--- src/rtl/uart_bright_cmd.sv ---
// UART command responder: parses A5/CMD/DATA/CHK frames, updates the brightness setpoint, replies 5A/status/value.
// Optional inter-byte timeout is enabled by defining BRIGHT_TIMEOUT_EN.
module uart_bright_cmd #(
  parameter int             BR_W        = 8,
  parameter logic [BR_W-1:0] STEP       = 8'd16,
  parameter logic [BR_W-1:0] BR_INIT    = 8'd128,
  parameter int             TIMEOUT_CYC = 1600
) (
  input  logic            clk,
  input  logic            rst,
  input  logic            rdsig,
  input  logic [7:0]      rxdata,
  input  logic            tx_busy,
  output logic            wrsig,
  output logic [7:0]      dataout,
  output logic [BR_W-1:0] brightness,
  output logic            frame_err
);

  typedef enum logic [2:0] {
    IDLE, GET_CMD, GET_DATA, GET_CHK, EXEC, SEND_HDR, SEND_STAT, SEND_VAL
  } state_t;

  typedef enum logic [1:0] {
    PH_PULSE, PH_RISE, PH_FALL
  } phase_t;

  if (BR_W != 8) begin : g_bad_width
    $error("uart_bright_cmd: BR_W must be 8");
  end
  if (TIMEOUT_CYC < 2) begin : g_bad_timeout
    $error("uart_bright_cmd: TIMEOUT_CYC must be at least 2");
  end

  state_t          state;
  phase_t          phase;
  logic [7:0]      cmd;
  logic [7:0]      data;
  logic            chk_ok;
  logic [7:0]      status;

  logic [BR_W:0]   sum;
  logic [BR_W:0]   diff;
  logic [BR_W-1:0] new_br;
  logic [7:0]      new_status;
  logic            cmd_known;

`ifdef BRIGHT_TIMEOUT_EN
  localparam int TW = $clog2(TIMEOUT_CYC);
  localparam logic [TW-1:0] TO_LAST = TW'(TIMEOUT_CYC - 1);
  logic [TW-1:0] to_cnt;
`endif

  // 9-bit sum/difference: the top bit flags overflow or borrow for saturation.
  always_comb begin
    sum        = {1'b0, brightness} + {1'b0, STEP};
    diff       = {1'b0, brightness} - {1'b0, STEP};
    new_br     = brightness;
    new_status = 8'h00;
    cmd_known  = (cmd >= 8'h01) && (cmd <= 8'h04);
    if (!chk_ok) begin
      new_status = 8'hEE;
    end else begin
      case (cmd)
        8'h01: new_br = data;
        8'h02: new_br = brightness;
        8'h03: begin
          if (sum[BR_W]) begin
            new_br     = '1;
            new_status = 8'h01;
          end else begin
            new_br = sum[BR_W-1:0];
          end
        end
        8'h04: begin
          if (diff[BR_W]) begin
            new_br     = '0;
            new_status = 8'h01;
          end else begin
            new_br = diff[BR_W-1:0];
          end
        end
        default: new_status = 8'hEC;
      endcase
    end
  end

  always_ff @(posedge clk) begin
    if (rst) begin
      state      <= IDLE;
      phase      <= PH_PULSE;
      brightness <= BR_INIT;
      wrsig      <= 1'b0;
      dataout    <= '0;
      frame_err  <= 1'b0;
      cmd        <= '0;
      data       <= '0;
      chk_ok     <= 1'b0;
      status     <= '0;
`ifdef BRIGHT_TIMEOUT_EN
      to_cnt     <= '0;
`endif
    end else begin
      wrsig     <= 1'b0;
      frame_err <= 1'b0;
      case (state)
        IDLE: begin
          if (rdsig && rxdata == 8'hA5) state <= GET_CMD;
        end
        GET_CMD, GET_DATA, GET_CHK: begin
          if (rdsig) begin
            case (state)
              GET_CMD: begin
                cmd   <= rxdata;
                state <= GET_DATA;
              end
              GET_DATA: begin
                data  <= rxdata;
                state <= GET_CHK;
              end
              default: begin
                // Error flag is raised during EXEC so it never overlaps the header strobe.
                chk_ok    <= (rxdata == (cmd ^ data));
                frame_err <= (rxdata != (cmd ^ data)) || !cmd_known;
                state     <= EXEC;
              end
            endcase
          end
`ifdef BRIGHT_TIMEOUT_EN
          else if (to_cnt == TO_LAST) begin
            state     <= IDLE;
            frame_err <= 1'b1;
          end
`endif
        end
        EXEC: begin
          brightness <= new_br;
          status     <= new_status;
          dataout    <= 8'h5A;
          wrsig      <= 1'b1;
          phase      <= PH_PULSE;
          state      <= SEND_HDR;
        end
        SEND_HDR, SEND_STAT, SEND_VAL: begin
          case (phase)
            PH_PULSE: phase <= PH_RISE;
            PH_RISE: begin
              if (tx_busy) phase <= PH_FALL;
            end
            PH_FALL: begin
              if (!tx_busy) begin
                phase <= PH_PULSE;
                case (state)
                  SEND_HDR: begin
                    dataout <= status;
                    wrsig   <= 1'b1;
                    state   <= SEND_STAT;
                  end
                  SEND_STAT: begin
                    dataout <= brightness;
                    wrsig   <= 1'b1;
                    state   <= SEND_VAL;
                  end
                  default: state <= IDLE;
                endcase
              end
            end
            default: phase <= PH_PULSE;
          endcase
        end
        default: state <= IDLE;
      endcase
`ifdef BRIGHT_TIMEOUT_EN
      if (rdsig || !(state == GET_CMD || state == GET_DATA || state == GET_CHK) ||
          to_cnt == TO_LAST) begin
        to_cnt <= '0;
      end else begin
        to_cnt <= to_cnt + 1'b1;
      end
`endif
    end
  end

endmodule

--- config.mk ---
export PLATFORM = asap7
export DESIGN_NAME = uart_bright_cmd
export DESIGN_NICKNAME = d
export VERILOG_FILES = /design/src/rtl/uart_bright_cmd.sv
export SDC_FILE = /design/constraint.sdc
export NUM_CORES = 1
export LEC_CHECK = 0
export ABC_AREA = 1
export BUFFER_PORTS_ARGS = -buffer_cell BUFx2_ASAP7_75t_R
export CORE_ASPECT_RATIO = 0.8
export CORE_MARGIN = 2
export CORE_UTILIZATION = 55
export CORNER = TC
export DETAILED_ROUTE_END_ITERATION = 7
export MAX_ROUTING_LAYER = M5
export PLACE_DENSITY = 0.83
export SETUP_SLACK_MARGIN = 10.0
export SYNTH_ARGS = -nofsm -noshare
export SYNTH_HDL_FRONTEND = slang
export SYNTH_SLANG_ARGS = --single-unit
--- constraint.sdc ---
# times in ps, capacitances in fF
create_clock -name clk -period 510 [get_ports clk]
set_clock_uncertainty 5 [all_clocks]
set_input_delay 51 -clock clk [delete_from_list [all_inputs] [get_ports clk]]
set_output_delay 51 -clock clk [all_outputs]
set_load 1 [all_outputs]
==> results of run 1 <==
[metrics by stage]
step	worst slack [ps]	cells	area (um^2)	power, W
6_report	197	398	43.7	0.000165
5_1_grt	184	398	43.7	0.000169
4_1_cts	196	398	43.7	0.000165
3_5_place_dp	197	390	43.0	0.000114
3_3_place_gp	201	390	43.0	0.000114
2_1_floorplan	263	319	40.7	0.000111
[where the power goes]
part	internal, W	switching, W	leakage [nW]
combinational	0.00000414	0.00000605	33.2
sequential	0.0000989	0.000000166	9.39
clock	0.0000204	0.0000356	0.853
total	0.000123	0.0000418	43.5
[final cells by class]
| class | instances | area, um^2 | area share |
|---|---|---|---|
| well taps | 54 | 1.57 | 0.0360 |
| inverters | 41 | 2.04 | 0.0467 |
| multi-input cells | 223 | 24.7 | 0.565 |
| repair buffers | 29 | 2.11 | 0.0483 |
| clock inverters | 2 | 0.175 | 0.00400 |
| clock buffers | 6 | 0.569 | 0.0130 |
| flip-flops and latches | 43 | 12.5 | 0.287 |
[Yosys cell counts, drive strengths merged (3+ instances only)]
cell,count
BUF,12
INV,41
NAND2,55
NAND3,8
AND2,13
NOR2,31
OA211,17
AND3,5
DFFHQN,43
OAI21,22
OA21,12
XOR2,20
AO21,13
OR3,3
AOI21,20
[sequential cells by signal, summed over array words and instances, names as in the netlist]
register    flops
data            8
state           3
status          3
brightness      8
phase           2
frame_err       1
dataout         8
chk_ok          1
cmd             8
wrsig           1
[cell families after synthesis]
logic type	synth area share
AND/OR/NAND/NOR	0.293
flip-flops	0.308
buffers and inverters	0.0846
XOR/XNOR	0.0788
AO/OA/AOI/OAI	0.235
[path summary, 6_finish.rpt]
kind	start	end	slack (ps)	depth (start not counted)
hold reg to reg	brightness[2]$_SDFFE_PP0P_	brightness[2]$_SDFFE_PP0P_	58	3
setup / recovery	state[0]$_SDFFE_PP0P_	brightness[7]$_SDFFE_PP1P_	197	6
setup reg to reg	state[0]$_SDFFE_PP0P_	brightness[7]$_SDFFE_PP1P_	197	6
hold / removal	rxdata[6]	cmd[6]$_SDFFE_PP0P_	20	2
[worst reg2reg max path, stage by stage (launching register included)]
cell,delay [ps]
DFFHQNx1,94
NAND2x2,29
NOR2x2,21
NAND2x2,15
AOI21x1,72
OAI21x1,43
NAND3x2,19
[metal layers]
layer / vias to the layer above / track usage
M6: 0 / -
M5: 0 / 0.0131
M1: 1076 / -
M7: - / -
M3: 102 / 0.113
M2: 1394 / 0.122
M4: 23 / 0.0169
==> results.py, run 1 <==
metrics = {
    "clock_network": {
        "clock_latency_ps": 57,
        "cts-root-buf": "BUFx2",
        "clkTransAtPathRegs_ps": 44,
        "htreeDepth": 2,
        "cts_tree": "done",
        "cts_setup_buffers": 0,
        "cts-resized-gates": 0,
        "clock-sinks": 43,
        "cts_buffers": 5,
        "cts_buffer_depth": 2,
        "ctsHoldBuffers": 0,
    },
    "critical_path": {
        "cp-start-kind": "register",
        "crit_chain": "NAND2x2, NOR2x2, NAND2x2, AOI21x1, OAI21x1, NAND3x2",
        "cp.required_ps": 546,
        "path_common_cell": "NAND2x2",
        "arrival_ps": 349,
        "path_delay_family": "compound AO/OA/AOI/OAI gates",
        "critPathMaxFanout": 10,
        "crit_path_end_kind": "register",
        "worst_path_largest_cell_delay_ps": 94,
        "path_buf_inv": 0,
        "cp_slowest_cell": "DFFHQNx1",
        "critPathKind": "reg2reg",
    },
    "global_routing": {
        "overflow": 0,
        "grt_pass1_vias": 2437,
        "track_usage": 0.0716,
        "grt_pass1_wl_um": 1150,
        "grt_max_degree": 30,
    },
    "final_layout": {
        "fillers": 377,
        "nets": 355,
        "antenna_cells": 0,
        "final_common_cell": "NAND2x1",
        "syn_to_final_growth_pct": 7.45,
        "most-common-layout-cells": "NAND2x1, DFFHQNx1, BUFx2, INVx1, NOR2x1",
        "layout-drive-gt1-share": 0.366,
        "utilization": 0.628,
    },
    "drt": {
        "dr.max_layer_used": "M5",
        "drc": 0,
        "drt-vias-per-instance": 6.52,
        "drt_iter0_drc": 39,
        "m4_length_um": 52,
        "num_vias": 2595,
        "wire_per_inst_um": 1.75,
        "dr_wl_m3_um": 352,
        "ant_nets": 0,
        "first_pass_iters": 4,
        "wl_um": 696,
        "wl_m2_um": 268,
    },
    "logic_synthesis": {
        "synthCells": 319,
        "synth_warnings": 1,
        "ys_seq_area_frac": 0.308,
        "syn_nets": 331,
        "synth_area_leaders": "DFFHQNx1, NAND2x1, XOR2x2",
        "async_reset_ff_frac": 0,
        "synth_area_leader_cell": "DFFHQNx1",
        "synth_seq_cells": 43,
        "syn_area_um2": 40.7,
        "syn_area_per_cell_um2": 0.128,
        "synth_top_area_frac": 0.308,
        "synth_ff_type": "DFFHQNx1",
        "synth.distinct_cells": 30,
    },
    "sta": {
        "slew_headroom": 0.312,
        "drv_slew": 0,
        "hold_viol": 0,
        "fin_crit_ps": 313,
        "setup-tns-final_ps": 0,
        "setup_violations": 0,
        "fmax_mhz": 3200,
        "worst_pin_slew_ps": 220,
        "finalCritPeriodShare": 0.613,
        "rsz0062_at_grt": "false",
        "hold_slack_ps": 19.6,
    },
    "placement": {
        "portBuffers": 29,
        "hpwl_um": 560,
        "gp_congestion": 0.588,
    },
    "floorplanning": {
        "rows": 27,
        "ioPinCount": 30,
        "die_area_um2": 159,
        "fp.dieH_um": 11.7,
        "core_area_um2": 69.7,
        "die_w_um": 13.6,
        "start_util": 0.584,
    },
    "pwr": {
        "p_leak_nw": 43.5,
        "powerDensity_mw_per_mm2": 3780,
        "peakVddDrop_mv": 1.20,
    },
    "job": {
        "cap_viol_max_count": 0,
    },
    "status": {
        "outcome": "complete, no violations",
    },
    "worst_hold_path": {
        "min_path_type": "in2reg",
    },
}
Power figures use the tool's default switching activity.
==> inputs of run 2 (changes only) <==
- clock period: 510 -> 290 ps (I/O delays scaled with it)
==> results.py, run 2 (same netlist as run 1, synthesis figures left out) <==
metrics = {
    "worst_hold_path": {
        "holdPathEnd": "phase[0]$_SDFFE_PP0P_",
        "hp-start": "rst",
        "min_path_type": "in2reg",
        "holdPathStages": 3,
    },
    "placement": {
        "hpwl_um": 559,
        "placed_area_um2": 43.6,
        "portBuffers": 29,
        "gp_congestion": 0.591,
        "dpl_worst_slack_ps": 25.8,
    },
    "final_layout": {
        "most-common-layout-cells": "NAND2x1, DFFHQNx1, BUFx2, INVx1, NOR2x1",
        "fillers": 382,
        "nets": 369,
        "layout-drive-gt1-share": 0.391,
        "final_area_um2": 44.8,
        "final_common_cell": "NAND2x1",
        "syn_to_final_growth_pct": 10.1,
        "multi_input_area_um2": 24.7,
        "antenna_cells": 0,
        "seqCellArea_um2": 12.5,
    },
    "clock_network": {
        "cts-root-buf": "BUFx2",
        "htreeDepth": 2,
        "clock_latency_ps": 57,
        "cts_buffers": 5,
        "clkTransAtPathRegs_ps": 40,
        "cts_setup_buffers": 0,
        "cts-resized-gates": 0,
        "clock-sinks": 43,
        "ctsHoldBuffers": 6,
        "cts_tree": "done",
        "cts_buffer_depth": 2,
    },
    "global_routing": {
        "grt_pass1_wl_um": 1180,
        "grt_max_degree": 23,
        "track_usage": 0.0729,
        "overflow": 0,
        "grt_pass1_vias": 2507,
    },
    "pwr": {
        "p_leak_nw": 45.1,
        "p_int_w": 0.000216,
        "power_switching_w": 0.0000692,
        "p_comb_frac": 0.072,
        "p_clk_frac": 0.319,
        "p_seq_frac": 0.610,
        "switching_share": 0.242,
        "powerDensity_mw_per_mm2": 6370,
        "peakVddDrop_mv": 2.79,
    },
    "drt": {
        "ant_nets": 0,
        "dr_wl_m3_um": 342,
        "drt_iter0_drc": 47,
        "wl_um": 713,
        "num_vias": 2713,
        "wire_per_inst_um": 1.73,
        "wl_m2_um": 287,
        "m4_length_um": 60,
        "first_pass_iters": 2,
        "drc": 0,
        "drt-vias-per-instance": 6.58,
    },
    "critical_path": {
        "cp-startpoint": "state[2]$_SDFFE_PP0P_",
        "regToRegSetupSlack_ps": 19,
        "arrival_ps": 320,
        "critPathMaxFanout": 9,
        "critPathKind": "reg2reg",
        "crit_path_end_kind": "register",
        "r2r_cells": 6,
        "cp.required_ps": 339,
        "cp-start-kind": "register",
        "r2r-end": "dataout[7]$_SDFFE_PP0P_",
        "rr_startpoint": "state[2]$_SDFFE_PP0P_",
    },
    "floorplanning": {
        "rows": 27,
        "fp.dieH_um": 11.7,
        "die_w_um": 13.6,
        "die_area_um2": 159,
        "start_util": 0.584,
        "ioPinCount": 30,
        "core_area_um2": 69.7,
    },
    "job": {
        "cap_viol_max_count": 0,
    },
    "sta": {
        "worst_pin_slew_ps": 97.3,
        "setup-tns-final_ps": 0,
        "finalCritPeriodShare": 0.935,
        "fin_crit_ps": 271,
        "drv_slew": 0,
        "fmax_mhz": 3690,
        "slew_headroom": 0.696,
        "finalWorstSetupSlack_ps": 18.8,
        "hold_viol": 0,
        "rsz0062_at_grt": "false",
        "setup_violations": 0,
    },
    "status": {
        "outcome": "complete, no violations",
    },
}
run 2: layout make-up:
cell class	instances	area share
clock buffer	8	0.0150
inverter	41	0.0455
multi-input combinational	223	0.551
sequential	43	0.280
tap	54	0.0351
timing repair buffer	43	0.0732
run 2: worst max-delay path, cell delays in order (launching register included):
cell and delay (ps):
DFFHQNx1 95, INVx3 28, AND3x1 58, NOR2x1 28, AO21x1 28, NAND2x1 14, AOI21x1 10
run 2: power groups by stage:
stage	Sequential (W)	Combinational (W)	Clock, W
after global routing	0.000174	0.0000213	0.0000974
after floorplan	0.000182	0.0000134	0
after CTS	0.000174	0.0000200	0.0000913
final	0.000174	0.0000205	0.0000910
after detailed placement	0.000182	0.0000186	0
after global placement	0.000182	0.0000185	0
run 2: how the worst max path moves through the flow:
stage                                          to  slack (ps)
after floorplan               cmd[6]$_SDFFE_PP0P_          43
after global placement    dataout[2]$_SDFFE_PP0P_          31
after detailed placement  dataout[5]$_SDFFE_PP0P_          26
after CTS                 dataout[5]$_SDFFE_PP0P_          21
after global routing      dataout[7]$_SDFFE_PP0P_          13
final                     dataout[7]$_SDFFE_PP0P_          19
run 2: per-layer routing:
| layer | up-vias | part of all wire | GRT usage |
|---|---|---|---|
| M7 | - | 0 | - |
| M6 | 0 | 0 | - |
| M5 | 0 | 0.031 | 0.0143 |
| M4 | 25 | 0.084 | 0.0184 |
| M3 | 121 | 0.48 | 0.110 |
| M2 | 1462 | 0.40 | 0.129 |
| M1 | 1105 | - | - |
run 2: through the flow:
| stage | hold slack (ps) | power (W) | cells | utilization |
|---|---|---|---|---|
| 2_1_floorplan | 40.3 | 0.000196 | 319 | - |
| 3_3_place_gp | 60.0 | 0.000201 | 396 | 0.625 |
| 3_5_place_dp | 60.0 | 0.000201 | 396 | 0.625 |
| 4_1_cts | 0.0493 | 0.000286 | 410 | 0.641 |
| 5_1_grt | 4.32 | 0.000293 | 412 | 0.643 |
| 6_report | 5.45 | 0.000286 | 412 | 0.643 |
==> inputs of run 3 (changes only) <==
- CTS_BUF_LIST: unset -> BUFx4_ASAP7_75t_R BUFx8_ASAP7_75t_R
==> results.py, run 3 (same netlist as run 1, synthesis figures left out) <==
metrics = {
    "critical_path": {
        "critPathKind": "reg2reg",
        "path_depth": 6,
        "crit_path_end_kind": "register",
        "critPathMaxFanout": 9,
        "r2r_cells": 6,
        "cp-startpoint": "state[2]$_SDFFE_PP0P_",
        "path_buf_inv": 1,
        "worst_path_largest_cell_delay_ps": 90,
        "crit_chain": "INVx3, AND3x1, NOR2x1, AO21x1, NAND2x1, AOI21x1",
        "crit_end": "dataout[7]$_SDFFE_PP0P_",
        "rr_startpoint": "state[2]$_SDFFE_PP0P_",
        "cp.required_ps": 336,
        "arrival_ps": 315,
        "path_delay_family": "simple AND/OR/NAND/NOR gates",
        "cp_slowest_cell": "DFFHQNx1",
        "r2r-end": "dataout[7]$_SDFFE_PP0P_",
        "cp-start-kind": "register",
        "regToRegSetupSlack_ps": 20,
    },
    "floorplanning": {
        "fp.dieH_um": 11.7,
        "ioPinCount": 30,
        "die_area_um2": 159,
        "rows": 27,
        "start_util": 0.584,
        "die_w_um": 13.6,
        "core_area_um2": 69.7,
    },
    "sta": {
        "rsz0062_at_grt": "false",
        "slew_headroom": 0.699,
        "finalCritPeriodShare": 0.929,
        "hold_viol": 0,
        "setup-tns-final_ps": 0,
        "fin_crit_ps": 270,
        "worst_pin_slew_ps": 96.2,
        "fmax_mhz": 3710,
        "drv_slew": 0,
        "setup_violations": 0,
    },
    "drt": {
        "drc": 0,
        "num_vias": 2648,
        "drt_iter0_drc": 33,
        "drt-vias-per-instance": 6.52,
        "first_pass_iters": 3,
        "wire_per_inst_um": 1.75,
        "wl_um": 711,
        "ant_nets": 0,
    },
    "worst_hold_path": {
        "holdPathStages": 2,
        "min_path_type": "in2reg",
    },
    "pwr": {
        "powerDensity_mw_per_mm2": 6940,
        "peakVddDrop_mv": 2.95,
        "p_leak_nw": 45.2,
    },
    "placement": {
        "hpwl_um": 559,
        "portBuffers": 29,
        "placed_cells": 396,
        "gp_congestion": 0.591,
    },
    "global_routing": {
        "grt_pass1_wl_um": 1180,
        "grt_max_degree": 23,
        "grt_pass1_vias": 2479,
        "track_usage": 0.0734,
        "overflow": 0,
    },
    "clock_network": {
        "cts_buffer_depth": 2,
        "htreeDepth": 2,
        "cts_buffers": 5,
        "cts_tree": "done",
        "clkTransAtPathRegs_ps": 25,
        "cts-root-buf": "BUFx4",
        "clock_latency_ps": 57,
        "cts_setup_buffers": 0,
        "clock-sinks": 43,
    },
    "final_layout": {
        "nets": 363,
        "fillers": 377,
        "syn_to_final_growth_pct": 9.78,
        "layout-drive-gt1-share": 0.381,
        "final_common_cell": "NAND2x1",
        "antenna_cells": 0,
        "most-common-layout-cells": "NAND2x1, DFFHQNx1, INVx1, BUFx2, NOR2x1",
        "layout.cells.non_filler": 406,
    },
    "job": {
        "cap_viol_max_count": 0,
    },
    "status": {
        "outcome": "complete, no violations",
    },
}
[run 3: changes by cell type in the layout (fill, tap and decap cells not counted), sizes merged]
cell	before	now
BUF	51	45
[run 3: worst min-delay path by stage]
stage	from	endpoint	slack, ps
finish	rxdata[7]	cmd[7]$_SDFFE_PP0P_	2
global placement	brightness[2]$_SDFFE_PP0P_	brightness[2]$_SDFFE_PP0P_	60
floorplan	rst	dataout[5]$_SDFFE_PP0P_	40
global route	rxdata[4]	cmd[4]$_SDFFE_PP0P_	0.3
CTS	rxdata[5]	cmd[5]$_SDFFE_PP0P_	1
detailed placement	brightness[3]$_SDFFE_PP0P_	brightness[3]$_SDFFE_PP0P_	60
[run 3: final cells by class]
type | instances | area (um^2) | area share
Inverter | 41 | 2.04 | 0.0457
Tap cell | 54 | 1.57 | 0.0352
Timing Repair Buffer | 37 | 2.84 | 0.0636
Sequential cell | 43 | 12.5 | 0.281
Clock buffer | 8 | 0.962 | 0.0215
Multi-Input combinational cell | 223 | 24.7 | 0.553
[run 3: power by group]
part	switching, W	internal [W]	total, W
clock	0.0000561	0.0000603	0.000116
sequential	0.000000260	0.000174	0.000175
combinational	0.0000109	0.00000814	0.0000191
total	0.0000672	0.000243	0.000310
[run 3: metrics by stage]
step / instance area, um^2 / setup WS (ps) / power, W / hold slack (ps) / util
finish: 44.7 / 20.5 / 0.000310 / 2.23 / 0.641
global route: 44.7 / 13.2 / 0.000318 / 0.297 / 0.641
CTS: 44.5 / 21.6 / 0.000311 / 1.11 / 0.639
detailed placement: 43.6 / 25.8 / 0.000201 / 60.0 / 0.625
global placement: 43.6 / 31.4 / 0.000201 / 60.0 / 0.625
floorplan: 40.7 / 43.1 / 0.000196 / 40.3 / -
[run 3: repair_timing]
item	CTS	global route
resized for setup	0	0
endpoints found under the setup margin	0	0
hold endpoints to repair	0	4
hold buffers	0	2
[run 3: routing by layer]
| layer | GRT usage | wire [um] | vias to the layer above |
|---|---|---|---|
| M1 | - | - | 1093 |
| M2 | 0.128 | 281 | 1422 |
| M3 | 0.112 | 348 | 108 |
| M4 | 0.0196 | 59 | 25 |
| M5 | 0.0141 | 21 | 0 |
| M6 | - | 0 | 0 |
| M7 | - | 0 | - |
